File: src/rtl/mem_result_pager_if.sv
// Read port between the result pager (master) and data memory (slave).
// rd_addr is held stable for as long as rd_req is high.
interface mem_result_pager_if #(
  parameter int ADDR_W = 32,
  parameter int DATA_W = 32
);
  logic              rd_req;
  logic [ADDR_W-1:0] rd_addr;
  logic              rd_valid;
  logic [DATA_W-1:0] rd_data;

  modport master (output rd_req, output rd_addr, input rd_valid, input rd_data);
  modport slave  (input rd_req, input rd_addr, output rd_valid, output rd_data);
endinterface

File: src/rtl/mem_result_pager.sv
// Post-execution result viewer: walks a window of data memory and presents the
// low nibbles of each fetched word to the 7-segment scanner.
module mem_result_pager #(
  parameter int                ADDR_W        = 32,
  parameter int                DATA_W        = 32,
  parameter int                NUM_DIGITS    = 4,
  parameter logic [ADDR_W-1:0] BASE_ADDR     = ADDR_W'(32'h0000_0004),
  parameter int                STRIDE        = 4,
  parameter int                NUM_WORDS     = 16,
  parameter int                DWELL_TICKS   = 1000,
  parameter int                TIMEOUT_TICKS = 8,
  localparam int               IDX_W         = (NUM_WORDS > 1) ? $clog2(NUM_WORDS) : 1
) (
  input  logic                    clk_1k,
  input  logic                    reset,
  input  logic                    start,
  input  logic                    auto_mode,
  input  logic                    step,
  input  logic                    wrap_en,
  mem_result_pager_if.master      rd,
  output logic [4*NUM_DIGITS-1:0] disp_data,
  output logic                    disp_valid,
  output logic [IDX_W-1:0]        cur_index,
  output logic                    err,
  output logic                    done
);

  localparam int DISP_W = 4*NUM_DIGITS;
  localparam int DW_W   = (DWELL_TICKS > 2) ? $clog2(DWELL_TICKS-1) : 1;
  localparam int TO_W   = (TIMEOUT_TICKS > 1) ? $clog2(TIMEOUT_TICKS) : 1;

  // The SHOW phase lasts DWELL_TICKS-1 cycles; the following fetch cycle
  // completes the dwell, so a zero-wait word is visible exactly DWELL_TICKS.
  localparam logic [DW_W-1:0]   DWELL_LAST = DW_W'(DWELL_TICKS-2);
  localparam logic [TO_W-1:0]   TO_LAST    = TO_W'(TIMEOUT_TICKS-1);
  localparam logic [IDX_W-1:0]  IDX_LAST   = IDX_W'(NUM_WORDS-1);
  localparam logic [ADDR_W-1:0] STRIDE_A   = ADDR_W'(STRIDE);

  typedef enum logic [2:0] {
    S_IDLE,
    S_FETCH,
    S_CANCEL,
    S_SHOW,
    S_DONE
  } state_e;

  state_e              state_q, state_d;
  logic [IDX_W-1:0]    idx_q, idx_d;
  logic [ADDR_W-1:0]   addr_q, addr_d;
  logic [DISP_W-1:0]   disp_q, disp_d;
  logic                dvld_q, dvld_d;
  logic                err_q, err_d;
  logic [DW_W-1:0]     dwell_q, dwell_d;
  logic [TO_W-1:0]     to_q, to_d;
  logic                advance;

  logic [DATA_W-1:0]   unused_rd_data;
  assign unused_rd_data = rd.rd_data;

  always_ff @(posedge clk_1k or posedge reset) begin
    if (reset) begin
      state_q <= S_IDLE;
      idx_q   <= '0;
      addr_q  <= BASE_ADDR;
      disp_q  <= '0;
      dvld_q  <= 1'b0;
      err_q   <= 1'b0;
      dwell_q <= '0;
      to_q    <= '0;
    end else begin
      state_q <= state_d;
      idx_q   <= idx_d;
      addr_q  <= addr_d;
      disp_q  <= disp_d;
      dvld_q  <= dvld_d;
      err_q   <= err_d;
      dwell_q <= dwell_d;
      to_q    <= to_d;
    end
  end

  always_comb begin
    state_d = state_q;
    idx_d   = idx_q;
    addr_d  = addr_q;
    disp_d  = disp_q;
    dvld_d  = dvld_q;
    err_d   = err_q;
    dwell_d = dwell_q;
    to_d    = to_q;
    advance = 1'b0;

    if (start) begin
      // Restarting over a live request drops rd_req for one cycle first.
      idx_d   = '0;
      addr_d  = BASE_ADDR;
      err_d   = 1'b0;
      dvld_d  = 1'b0;
      dwell_d = '0;
      to_d    = '0;
      state_d = (state_q == S_FETCH) ? S_CANCEL : S_FETCH;
    end else begin
      case (state_q)
        S_IDLE: ;
        S_CANCEL: state_d = S_FETCH;
        S_FETCH: begin
          if (rd.rd_valid) begin
            disp_d  = rd.rd_data[DISP_W-1:0];
            dvld_d  = 1'b1;
            dwell_d = '0;
            to_d    = '0;
            state_d = S_SHOW;
          end else if (to_q == TO_LAST) begin
            disp_d  = {NUM_DIGITS{4'hE}};
            dvld_d  = 1'b1;
            err_d   = 1'b1;
            dwell_d = '0;
            to_d    = '0;
            state_d = S_SHOW;
          end else begin
            to_d = to_q + 1'b1;
          end
        end
        S_SHOW: begin
          if (step || (auto_mode && (dwell_q == DWELL_LAST))) begin
            advance = 1'b1;
          end else if (auto_mode) begin
            dwell_d = dwell_q + 1'b1;
          end else begin
            dwell_d = '0;
          end
          if (advance) begin
            dwell_d = '0;
            if (idx_q != IDX_LAST) begin
              idx_d   = idx_q + 1'b1;
              addr_d  = addr_q + STRIDE_A;
              state_d = S_FETCH;
            end else if (wrap_en) begin
              idx_d   = '0;
              addr_d  = BASE_ADDR;
              state_d = S_FETCH;
            end else begin
              state_d = S_DONE;
            end
          end
        end
        S_DONE: ;
        default: state_d = S_IDLE;
      endcase
    end
  end

  assign rd.rd_req  = (state_q == S_FETCH);
  assign rd.rd_addr = addr_q;
  assign disp_data  = disp_q;
  assign disp_valid = dvld_q;
  assign cur_index  = idx_q;
  assign err        = err_q;
  assign done       = (state_q == S_DONE);

endmodule

File: src/flat_wrapper.sv
// flat-port wrapper written by rule: the top's interface ports become plain ports
module mem_result_pager_flat 
#(
  parameter int                ADDR_W        = 32,
  parameter int                DATA_W        = 32,
  parameter int                NUM_DIGITS    = 4,
  parameter logic [ADDR_W-1:0] BASE_ADDR     = ADDR_W'(32'h0000_0004),
  parameter int                STRIDE        = 4,
  parameter int                NUM_WORDS     = 16,
  parameter int                DWELL_TICKS   = 1000,
  parameter int                TIMEOUT_TICKS = 8,
  localparam int               IDX_W         = (NUM_WORDS > 1) ? $clog2(NUM_WORDS) : 1
)
  (clk_1k, reset, start, auto_mode, step, wrap_en, disp_data, disp_valid, cur_index, err, done, rd_rd_req, rd_rd_addr, rd_rd_valid, rd_rd_data);
  mem_result_pager_if #(.ADDR_W(ADDR_W), .DATA_W(DATA_W)) rd_i ();
  input  logic clk_1k;
  input  logic reset;
  input  logic start;
  input  logic auto_mode;
  input  logic step;
  input  logic wrap_en;
  output logic [4*NUM_DIGITS-1:0] disp_data;
  output logic disp_valid;
  output logic [IDX_W-1:0] cur_index;
  output logic err;
  output logic done;
  output wire logic [$bits(rd_i.rd_req)-1:0] rd_rd_req;
  output wire logic [$bits(rd_i.rd_addr)-1:0] rd_rd_addr;
  input wire logic [$bits(rd_i.rd_valid)-1:0] rd_rd_valid;
  input wire logic [$bits(rd_i.rd_data)-1:0] rd_rd_data;
  assign rd_rd_req = rd_i.rd_req;
  assign rd_rd_addr = rd_i.rd_addr;
  assign rd_i.rd_valid = rd_rd_valid;
  assign rd_i.rd_data = rd_rd_data;
  mem_result_pager #(.ADDR_W(ADDR_W), .DATA_W(DATA_W), .NUM_DIGITS(NUM_DIGITS), .BASE_ADDR(BASE_ADDR), .STRIDE(STRIDE), .NUM_WORDS(NUM_WORDS), .DWELL_TICKS(DWELL_TICKS), .TIMEOUT_TICKS(TIMEOUT_TICKS)) u_core (.clk_1k(clk_1k), .reset(reset), .start(start), .auto_mode(auto_mode), .step(step), .wrap_en(wrap_en), .rd(rd_i), .disp_data(disp_data), .disp_valid(disp_valid), .cur_index(cur_index), .err(err), .done(done));
endmodule
File: config.mk
export PLATFORM = asap7
export DESIGN_NAME = mem_result_pager_flat
export DESIGN_NICKNAME = d
export VERILOG_FILES = /design/src/rtl/mem_result_pager_if.sv /design/src/rtl/mem_result_pager.sv /design/src/flat_wrapper.sv
export SDC_FILE = /design/constraint.sdc
export NUM_CORES = 1
export LEC_CHECK = 0
export BUFFER_PORTS_ARGS = -buffer_cell BUFx2_ASAP7_75t_R
export CAP_MARGIN = 20
export CORE_MARGIN = 1
export CORE_UTILIZATION = 45
export CORNER = TC
export CTS_CLUSTER_DIAMETER = 5
export DETAILED_ROUTE_END_ITERATION = 8
export PLACE_DENSITY = 0.83
export SLEW_MARGIN = 30
export SYNTH_ARGS = -nofsm -noshare
export SYNTH_HDL_FRONTEND = slang
export SYNTH_SLANG_ARGS = --single-unit
File: constraint.sdc
# times in ps, capacitances in fF
create_clock -name clk_1k -period 360 [get_ports clk_1k]
set_input_delay 18 -clock clk_1k [delete_from_list [all_inputs] [get_ports clk_1k]]
set_output_delay 18 -clock clk_1k [all_outputs]
set_load 0.5 [all_outputs]
# Yosys cells after proc, flatten, opt, wreduce, memory -nomap -nowiden
# Cells that the tools add are included.
# op_classes
add_sub_neg	4
n_eq_ne	12
n_mux	41
bitwise	1
reduce_logical	18
# ops
op	count
two-way mux 32 bit	5
two-way mux 10 bit	6
adder 32 x 3 -> 32 bit, second input constant	1
two-way mux 16 bit	2
two-way mux 3 bit	10
two-way mux 4 bit	5
case mux 10 bit (2 select lines)	1
AND reduction 3 bit	5
case mux 3 bit (4 select lines)	1
adder 10 x 1 -> 10 bit, second input constant	1
equality test 10 bit, second input constant	1
two-way mux 1 bit	10
nonzero test 2 bit	5
nonzero test 3 bit	3
!= test 4 bit, second input constant	2
equality test 3 x 2 -> 1 bit, second input constant	2
equality test 3 bit, second input constant	2
adder 4 x 1 -> 4 bit, second input constant	1
!= test 4 x 2 -> 1 bit, second input constant	1
adder 3 x 1 -> 3 bit, second input constant	1
equality test 3 x 1 -> 1 bit, second input constant	1
logical NOT 3 bit	1
!= test 3 x 2 -> 1 bit, second input constant	1
two-way mux 2 bit	1
other kinds (7)	7
# word_totals
ff_bits	70
input_bits	39
output_inout_bits	56
word_cells	84

# Longest topological paths before layout
# Gate-level depths: netlist (run 1).
# depth
word_depth	9
depth_mapped	8
depth_no_buf	7

# Worst setup path after synthesis (run 1)
# No wires, ideal clock.
# synth_timing
path_kind	register -> register
startpoint	register u_core.addr_q[2] (netlist: u_core.rd.rd_addr[2])
endpoint	register u_core.addr_q[17] (netlist: u_core.rd.rd_addr[17])
setup_ps	19.9
arrival_ps	368.2
required_time_ps	340.1
setup_slack_ps	-28.1
stages_incl_launch_ff	8
path_buffers	1
period_less_slack_ps	388.1
path_cell_list	DFFASRHQNx1 OR5x1 OR4x1 OR5x1 OR4x2 BUFx6f OAI21x1 AND3x2
# synth_between
elab_chain_len	5
# synth_rtl
item	line_no	rtl
start, declared	mem_result_pager.sv:49	logic [ADDR_W-1:0] addr_q, addr_d;
start signal, assigned	mem_result_pager.sv:73	addr_q <= addr_d;
adder 32 x 3 -> 32 bit	mem_result_pager.sv:136	addr_d = addr_q + STRIDE_A;
two-way mux 32 bit	mem_result_pager.sv:134	if (idx_q != IDX_LAST) begin
two-way mux 32 bit	mem_result_pager.sv:132	if (advance) begin
two-way mux 32 bit	mem_result_pager.sv:103	case (state_q)
two-way mux 32 bit	mem_result_pager.sv:93	if (start) begin
# No other way between the ends. The select of a mux whose other input is x is not followed.
# A chain may end at the register's enable or synchronous reset.

# Worst setup path in the final report (run 1)
# layout_timing
startpoint	register u_core.addr_q[6] (netlist: u_core.rd.rd_addr[6])
endpoint	register u_core.addr_q[15] (netlist: u_core.rd.rd_addr[15])
# Same word-level chain as after synthesis.

==> results.txt, run 1 <==
fin crit share = 0.980
Die Span X = 12.9 µm
Leak Pwr = 54.7 nW
Post-Place Setup Slack = -4.72 ps
measured slew at the worst slew-check pin = 191 ps
DIE AREA = 166 µm²
placed cell area = 65.6 µm²
Net Sw Frac = 0.350
Post-synth top cells = DFFASRHQNx1 (68), INVx1 (66), OR3x1 (33), AND3x1 (23), OAI21x1 (22)
Pint = 409 µW
drt wl/cell = 1.80 µm
worst min-delay path startpoint = rd_rd_valid
Finished Core Util = 0.609
core area = 114 µm²
crit end category = flop
max_cap viols = 0
final setup vio count = 0
Routed WL = 1.18 mm
CTS Buf Count = 9
Total GRT Usage = 0.0877
cell row count = 39
I/O Pins = 95
aggregate global routing overflow = 0
reg2reg path depth = 6
synth warn = 1
post-synthesis cell area = 53.1 µm²
clock network power share = 0.263
Final HPWL DP = 843 µm
Fillers = 536
number of port buffers = 76
Synth Flop Type = DFFASRHQNx1
hold depth = 3
startpoint types = flop
Initial Util = 0.467
M3 usage = 0.188
min Tclk post-route = 353 ps
antenna cell count = 0
Cell Chain, Critical Path = OR5x1 -> OR4x1 -> OR5x1 -> OR4x2 -> XNOR2x2 -> AND2x2
Worst Hold Class = input port to flop
Setup CP Type = flop to flop
CTS tree = done
Top delay family on crit path = simple AND/OR/NAND/NOR gates
max-slew violations = 0
setup TNS = 0 ps
critical path arrival = 398 ps
flops & latches, synth = 68
critical path data required time = 405 ps
status = finished clean
DRC Markers = 0
worst r2r dst = u_core.rd.rd_addr[15]$_DFFE_PP0P_
largest cells by area after synthesis = DFFASRHQNx1 (49%), INVx1 (5.4%), OR3x1 (5.4%), OAI21x1 (4.8%), OR4x1 (3.8%)
Rel. slew slack = 0.405
Post-layout nets = 611
Max Root-Sink Buffers = 2
most used cell, CP = OR5x1
area leader, netlist = DFFASRHQNx1
Die Ht = 12.9 µm
Antenna Nets Post-Route = 0
CTS Root Cell = BUFx4
share of synthesized flip-flops with an asynchronous set or reset = 1.00
pwr dens = 9090 nW/µm²
CP Buf/Inv Count = 0
DP Cell Count = 614
final hold violation count = 0
Synth top area share = 0.485
clk sinks = 68
Clock Latency Late Sink = 63 ps
GP Congestion = 0.523
worst stage delay on the critical path = 63 ps
unrepaired setup endpoints after global routing = false
sequential area share after synthesis = 0.485
largest net degree at the start of global routing = 43
reg2reg setup slack = 7 ps
crit path max-delay cell type = OR4x2
final instance area = 69.3 µm²
M4 Usage GRT = 0.0302
combinational fraction of design power = 0.362
vias in the first global route = 4,080
fraction of layout cells with a size suffix above 1 = 0.388
sequential share of power = 0.375
Critical R2R Launch = u_core.rd.rd_addr[6]$_DFFE_PP0P_
Worst Skew = 4.39 ps
Worst VDD drop = 4.51 mV
hold endpoint = u_core.disp_data[12]$_DFFE_PP0P_
gr busiest metal = M3
Synth Area per Inst = 0.141 µm²
via count = 4,297
non-filler instance count after layout = 655
Final Worst Setup Slack = 7.04 ps
global-route wire length before repair = 1.89 mm
fmax = 2.83 GHz
area delta synth->final = 30.4%
Syn Inst Count = 376
Distinct cells, synth = 29
Net Sw Power = 220 µW
vias per cell = 6.56
TritonRoute pass-1 iters = 3
DR iter-0 viols = 85
Clk pin slew, worst setup/hold paths = 22 ps
CTS HTree Levels = 3
count leader, synth = DFFASRHQNx1
crit path max fanout = 7
M2 usage = 0.181
==> cell type report <==
type	instances	area (µm²)	area share
Sequential cell	68	25.8	0.372
Inverter	66	2.90	0.0419
Clock buffer	14	1.65	0.0238
Timing Repair Buffer	132	10.2	0.147
Multi-Input combinational cell	225	23.2	0.336
Tie cell	70	3.06	0.0442
Tap cell	78	2.27	0.0328
Clock inverter	2	0.175	0.00253
==> kinds of logic (layout without fill, tap and decap cells) <==
logic type / count (synthesis) / in the layout / synth area share
AO/OA/AOI/OAI: 71 / 71 / 0.149
XOR/XNOR: 15 / 15 / 0.0453
buffers and inverters: 82 / 214 / 0.0777
flip-flops: 68 / 68 / 0.485
other: 2 / 70 / 0.00165
AND/OR/NAND/NOR: 138 / 139 / 0.241
==> placed cells by master, fill, tap and decap left out, types with 9 or more instances in the layout <==
cell type,synthesis,layout
AND2x2,18,18
AND3x1,23,23
BUFx2,15,100
BUFx3,0,33
BUFx4,0,9
DFFASRHQNx1,68,68
INVx1,66,65
NAND2x1,10,10
OA211x2,11,11
OA21x2,19,19
OAI21x1,22,22
OR2x2,10,10
OR3x1,33,33
OR4x1,20,21
OR5x1,9,9
TIEHIx1,1,68
XNOR2x2,11,11
==> state kept, by name, indices dropped and copies added (netlist names) <==
| name | count |
|---|---|
| u_core.disp_valid | 1 |
| u_core.cur_index | 4 |
| u_core.to_q | 3 |
| u_core.rd.rd_addr | 30 |
| u_core.state_q | 3 |
| u_core.dwell_q | 10 |
| u_core.err | 1 |
| u_core.disp_data | 16 |
==> worst max path at each step <==
stage / depth (start not counted) / startpoint / slack, ps / endpoint
CTS: 6 / u_core.rd.rd_addr[4]$_DFFE_PP0P_ / 5 / u_core.rd.rd_addr[15]$_DFFE_PP0P_
floorplan: 7 / u_core.rd.rd_addr[2]$_DFFE_PP1P_ / -25 / u_core.rd.rd_addr[17]$_DFFE_PP0P_
finish: 6 / u_core.rd.rd_addr[6]$_DFFE_PP0P_ / 7 / u_core.rd.rd_addr[15]$_DFFE_PP0P_
detailed placement: 6 / u_core.rd.rd_addr[6]$_DFFE_PP0P_ / -5 / u_core.rd.rd_addr[15]$_DFFE_PP0P_
global placement: 6 / u_core.rd.rd_addr[6]$_DFFE_PP0P_ / 0.7 / u_core.rd.rd_addr[15]$_DFFE_PP0P_
global route: 6 / u_core.rd.rd_addr[4]$_DFFE_PP0P_ / 0.4 / u_core.rd.rd_addr[15]$_DFFE_PP0P_
==> power groups by stage <==
stage	clock, mW	combinational (mW)	sequential, mW
3_3_place_gp	0	0.217	0.239
3_5_place_dp	0	0.220	0.240
5_1_grt	0.175	0.240	0.238
2_1_floorplan	0	0.160	0.235
4_1_cts	0.166	0.226	0.235
6_report	0.166	0.228	0.236
==> worst reg2reg max path, delay by kind of cell, from the launching register on <==
kind / cells / stage delay [ps]
xor gates and xnor gates: 1 / 38
and+or+nand+nor: 5 / 236
DFF: 1 / 63
==> what timing repair did <==
item | in CTS | in global routing
resized for setup | 0 | 0
setup buffers | 1 | 1
cloned | 1 | 0
pin swaps | 2 | 3
hold endpoints to repair | 54 | 0
hold buffers | 22 | 0
endpoints found under the setup margin | 2 | 1
==> routing by layer <==
metal / part of all wire / wire length [µm]
M7: 0 / 0
M6: 0 / 0
M5: 0.043 / 51
M4: 0.12 / 136
M3: 0.53 / 625
M2: 0.31 / 370
==> through the flow <==
stage	hold WS (ps)	power, mW
3_3_place_gp	41.3	0.456
2_1_floorplan	24.7	0.395
4_1_cts	2.69	0.627
6_report	2.71	0.630
3_5_place_dp	41.5	0.460
5_1_grt	2.21	0.653
No activity file was read; power rests on OpenSTA's default activity.
==> run 2, diff against run 1 <==
PLACE_DENSITY = 0.8   (was 0.83)
REMOVE_ABC_BUFFERS = 1   (was not set)
clock period = 394 ps   (was 360 ps; I/O delays follow)
==> results.txt, run 2 (same netlist as run 1, synthesis figures left out) <==
Worst VDD drop = 3.42 mV
Max Root-Sink Buffers = 2
Leak Pwr = 51.5 nW
Die Ht = 12.9 µm
post-layout power = 566 µW
area delta synth->final = 27.7%
GP Congestion = 0.521
fraction of layout cells with a size suffix above 1 = 0.374
DR iter-0 viols = 91
aggregate global routing overflow = 0
fin crit share = 0.945
global-route wire length before repair = 1.79 mm
Worst Skew = 4.31 ps
final setup vio count = 0
min Tclk post-route = 372 ps
Final HPWL DP = 794 µm
measured slew at the worst slew-check pin = 146 ps
Post-layout nets = 596
critical path data required time = 437 ps
CTS Hold Buffers Added = 20
largest net degree at the start of global routing = 33
startpoint types = flop
Routed WL = 1.09 mm
crit path max fanout = 14
leading cell type in the layout, fill and taps excluded = BUFx2
CTS Buf Count = 9
critical path arrival = 416 ps
via count = 4,167
max reg flops = 30
antenna cell count = 0
unrepaired setup endpoints after global routing = false
cell row count = 39
Setup CP Type = flop to flop
Die Span X = 12.9 µm
TritonRoute pass-1 iters = 4
Antenna Nets Post-Route = 0
CTS Root Cell = BUFx4
Rel. slew slack = 0.543
setup TNS = 0 ps
core area = 114 µm²
drt wl/cell = 1.71 µm
clk sinks = 68
DIE AREA = 166 µm²
CTS resizes = 0
max-slew violations = 0
fmax = 2.69 GHz
Initial Util = 0.467
CTS HTree Levels = 3
max_cap viols = 0
crit end category = flop
final hold violation count = 0
Total GRT Usage = 0.0816
I/O Pins = 95
Clock Latency Late Sink = 62 ps
Clk pin slew, worst setup/hold paths = 22 ps
Worst Hold Class = input port to asynchronous set/reset pin
vias in the first global route = 3,947
vias per cell = 6.51
number of port buffers = 76
setup repair bufs after CTS = 0
most frequent cells in the layout = BUFx2 (102), DFFASRHQNx1 (68), TIEHIx1 (68)
CTS tree = done
Fillers = 596
DRC Markers = 0
pwr dens = 8350 nW/µm²
status = finished clean
-- run 2: cell count changes in the layout (fill, tap and decap cells not counted), sizes merged --
| cell | change |
|---|---|
| INV | -2 |
| BUF | -12 |
| OR4 | -1 |
-- run 2: cell type report --
class	count	area (µm²)	share of cell area
tie	70	3.06	0.0451
inverter	66	2.90	0.0428
clock buffer	16	1.79	0.0264
multi-input combinational	224	23.1	0.341
timing repair buffer	118	8.89	0.131
sequential	68	25.8	0.380
tap	78	2.27	0.0335
-- run 2: final timing paths --
check                                                       from                                 to  slack [ps]  depth (start not counted)
max in group asynchronous                                  reset         u_core.to_q[2]$_DFFE_PP0P_         293                          4
worst min-delay path                                       reset  u_core.rd.rd_addr[27]$_DFFE_PP0P_           3                          3
worst max register to register  u_core.rd.rd_addr[5]$_DFFE_PP0P_  u_core.rd.rd_addr[15]$_DFFE_PP0P_          22                          6
worst max-delay path            u_core.rd.rd_addr[5]$_DFFE_PP0P_  u_core.rd.rd_addr[15]$_DFFE_PP0P_          22                          6
worst min register to register     u_core.state_q[2]$_DFFE_PP0P_      u_core.state_q[1]$_DFFE_PP0P_          69                          1
min in group clk_1k                                         step      u_core.state_q[1]$_DFFE_PP0P_           9                          4
-- run 2: through the flow --
step	hold WS [ps]	area (µm²)	util	cells	setup WS [ps]
after floorplan	14.3	54.9	-	428	2.73
after global placement	43.0	64.4	0.567	602	32.8
after detailed placement	43.5	64.4	0.567	602	27.6
after CTS	0.318	67.7	0.595	638	23.0
after global routing	4.28	67.8	0.597	640	14.3
final	2.67	67.8	0.597	640	21.7
-- run 2: where the power goes --
part           switching (mW)  internal, mW  leakage [nW]  total (mW)
sequential             0.0190         0.194          10.6       0.213
clock                  0.0680        0.0804          2.20       0.148
combinational           0.104         0.100          38.7       0.205
-- run 2: critical path, stage by stage (launching register included) --
cell and delay, ps:
DFFASRHQNx1 64, OR5x1 57, OR4x1 45, OR5x1 52
OR4x2 74, XNOR2x2 40, AND2x2 19
-- run 2: per-layer routing --
metal | vias to the layer above | part of all wire | wire length (µm) | GRT usage
M7 | - | 0 | 0 | 0
M6 | 0 | 0 | 0 | 0
M5 | 0 | 0.032 | 35 | 0.0225
M4 | 55 | 0.12 | 133 | 0.0341
M3 | 296 | 0.51 | 555 | 0.169
M2 | 2249 | 0.34 | 370 | 0.175
M1 | 1567 | - | - | -
==> run 3, diff against run 2 <==
PLACE_DENSITY = 0.69   (was 0.8)
==> results.txt, run 3 (same netlist as run 1, synthesis figures left out) <==
Worst Skew = 3.81 ps
core area = 114 µm²
critical path data required time = 439 ps
Initial Util = 0.467
Net Sw Power = 193 µW
most used cell, CP = OR5x1
crit path max-delay cell type = OR4x2
via count = 4,058
crit end category = flop
setup repair bufs after CTS = 0
measured slew at the worst slew-check pin = 172 ps
setup TNS = 0 ps
vias in the first global route = 3,913
hold depth = 3
TritonRoute pass-1 iters = 4
Fillers = 619
Post-layout nets = 593
sequential share of power = 0.373
Clk pin slew, worst setup/hold paths = 22 ps
CTS Root Cell = BUFx4
DR iter-0 viols = 79
Final HPWL DP = 761 µm
vias per cell = 6.37
Cell Chain, Critical Path = OR5x1 -> OR4x1 -> OR5x1 -> OR4x2 -> XNOR2x2 -> AND2x2
critical path arrival = 423 ps
crit path max fanout = 14
Antenna Nets Post-Route = 0
Leak Pwr = 51.7 nW
largest net degree at the start of global routing = 39
WP depth = 6
final hold violation count = 0
clk sinks = 68
cell row count = 39
CTS Buf Count = 9
Net Sw Frac = 0.333
max_cap viols = 0
worst stage delay on the critical path = 72 ps
combinational fraction of design power = 0.340
Worst Hold Class = input port to flop
Die Ht = 12.9 µm
startpoint types = flop
aggregate global routing overflow = 0
min Tclk post-route = 378 ps
drt wl/cell = 1.66 µm
Pint = 388 µW
Total GRT Usage = 0.0806
DRC Markers = 0
CTS HTree Levels = 3
final setup vio count = 0
reg2reg setup slack = 16 ps
status = finished clean
max-slew violations = 0
Max Root-Sink Buffers = 2
GP Congestion = 0.525
Die Span X = 12.9 µm
area delta synth->final = 27.8%
fraction of layout cells with a size suffix above 1 = 0.370
most frequent cells in the layout = BUFx2 (100), DFFASRHQNx1 (68), TIEHIx1 (68)
fin crit share = 0.959
Routed WL = 1.06 mm
DIE AREA = 166 µm²
CTS tree = done
clock network power share = 0.287
post-layout power = 581 µW
Rel. slew slack = 0.463
antenna cell count = 0
I/O Pins = 95
Setup CP Type = flop to flop
Worst VDD drop = 3.50 mV
pwr dens = 8560 nW/µm²
Top delay family on crit path = simple AND/OR/NAND/NOR gates
number of port buffers = 76
reg2reg path depth = 6
Clock Latency Late Sink = 62 ps
leading cell type in the layout, fill and taps excluded = BUFx2
unrepaired setup endpoints after global routing = false
max reg flops = 30
global-route wire length before repair = 1.74 mm
fmax = 2.65 GHz
CP Buf/Inv Count = 0
## run 3: cell types whose count changed in the layout (fill, tap and decap cells not counted), sizes merged
cell,change
INV,+1
BUF,-4
## run 3: cell type report
class	instances	area (µm²)	area share
repair buffers	115	8.68	0.128
clock buffers	15	1.98	0.0292
multi-input cells	224	23.1	0.341
flip-flops and latches	68	25.8	0.380
clock inverters	1	0.0875	0.00129
tie cells	70	3.06	0.0451
well taps	78	2.27	0.0335
inverters	66	2.90	0.0427
## run 3: worst min-delay path, cell delays in order
cell and delay (ps):
BUFx2 13, BUFx2 29, NOR2x1 18
## run 3: final timing paths
check / startpoint / endpoint
max in group asynchronous: reset / u_core.disp_data[5]$_DFFE_PP0P_
hold / removal: start / u_core.err$_DFFE_PP0P_
min in group asynchronous: reset / u_core.rd.rd_addr[17]$_DFFE_PP0P_
setup / recovery: u_core.rd.rd_addr[6]$_DFFE_PP0P_ / u_core.rd.rd_addr[15]$_DFFE_PP0P_
hold reg to reg: u_core.disp_data[0]$_DFFE_PP0P_ / u_core.disp_data[0]$_DFFE_PP0P_
setup reg to reg: u_core.rd.rd_addr[6]$_DFFE_PP0P_ / u_core.rd.rd_addr[15]$_DFFE_PP0P_
## run 3: timing repair
action / in CTS / in global routing
hold buffers: 23 / 0
hold endpoints to repair: 54 / 0
gates resized for setup: 0 / 0
## run 3: power by group through the flow
| stage | Combinational, mW | Clock (mW) | Sequential, mW |
|---|---|---|---|
| after detailed placement | 0.194 | 0 | 0.221 |
| after global placement | 0.193 | 0 | 0.221 |
| final | 0.198 | 0.167 | 0.217 |
| after floorplan | 0.132 | 0 | 0.221 |
| after CTS | 0.199 | 0.170 | 0.217 |
| after global routing | 0.210 | 0.177 | 0.219 |
## run 3: through the flow
stage | setup slack [ps] | std cells | util | cell area (µm²) | hold WS, ps
detailed placement | 22.5 | 598 | 0.564 | 64.2 | 43.2
finish | 16.0 | 637 | 0.597 | 67.9 | 2.06
floorplan | 2.73 | 428 | - | 54.9 | 14.3
global route | 7.85 | 637 | 0.597 | 67.9 | 0.681
CTS | 16.5 | 637 | 0.597 | 67.9 | 1.21
global placement | 24.9 | 598 | 0.564 | 64.2 | 43.0
## run 3: per-layer routing
layer | vias to the layer above | GRT usage | wire (µm)
M7 | - | 0 | 0
M6 | 0 | 0 | 0
M5 | 0 | 0.0317 | 47
M4 | 62 | 0.0261 | 99
M3 | 239 | 0.165 | 542
M2 | 2196 | 0.173 | 368
M1 | 1561 | - | -
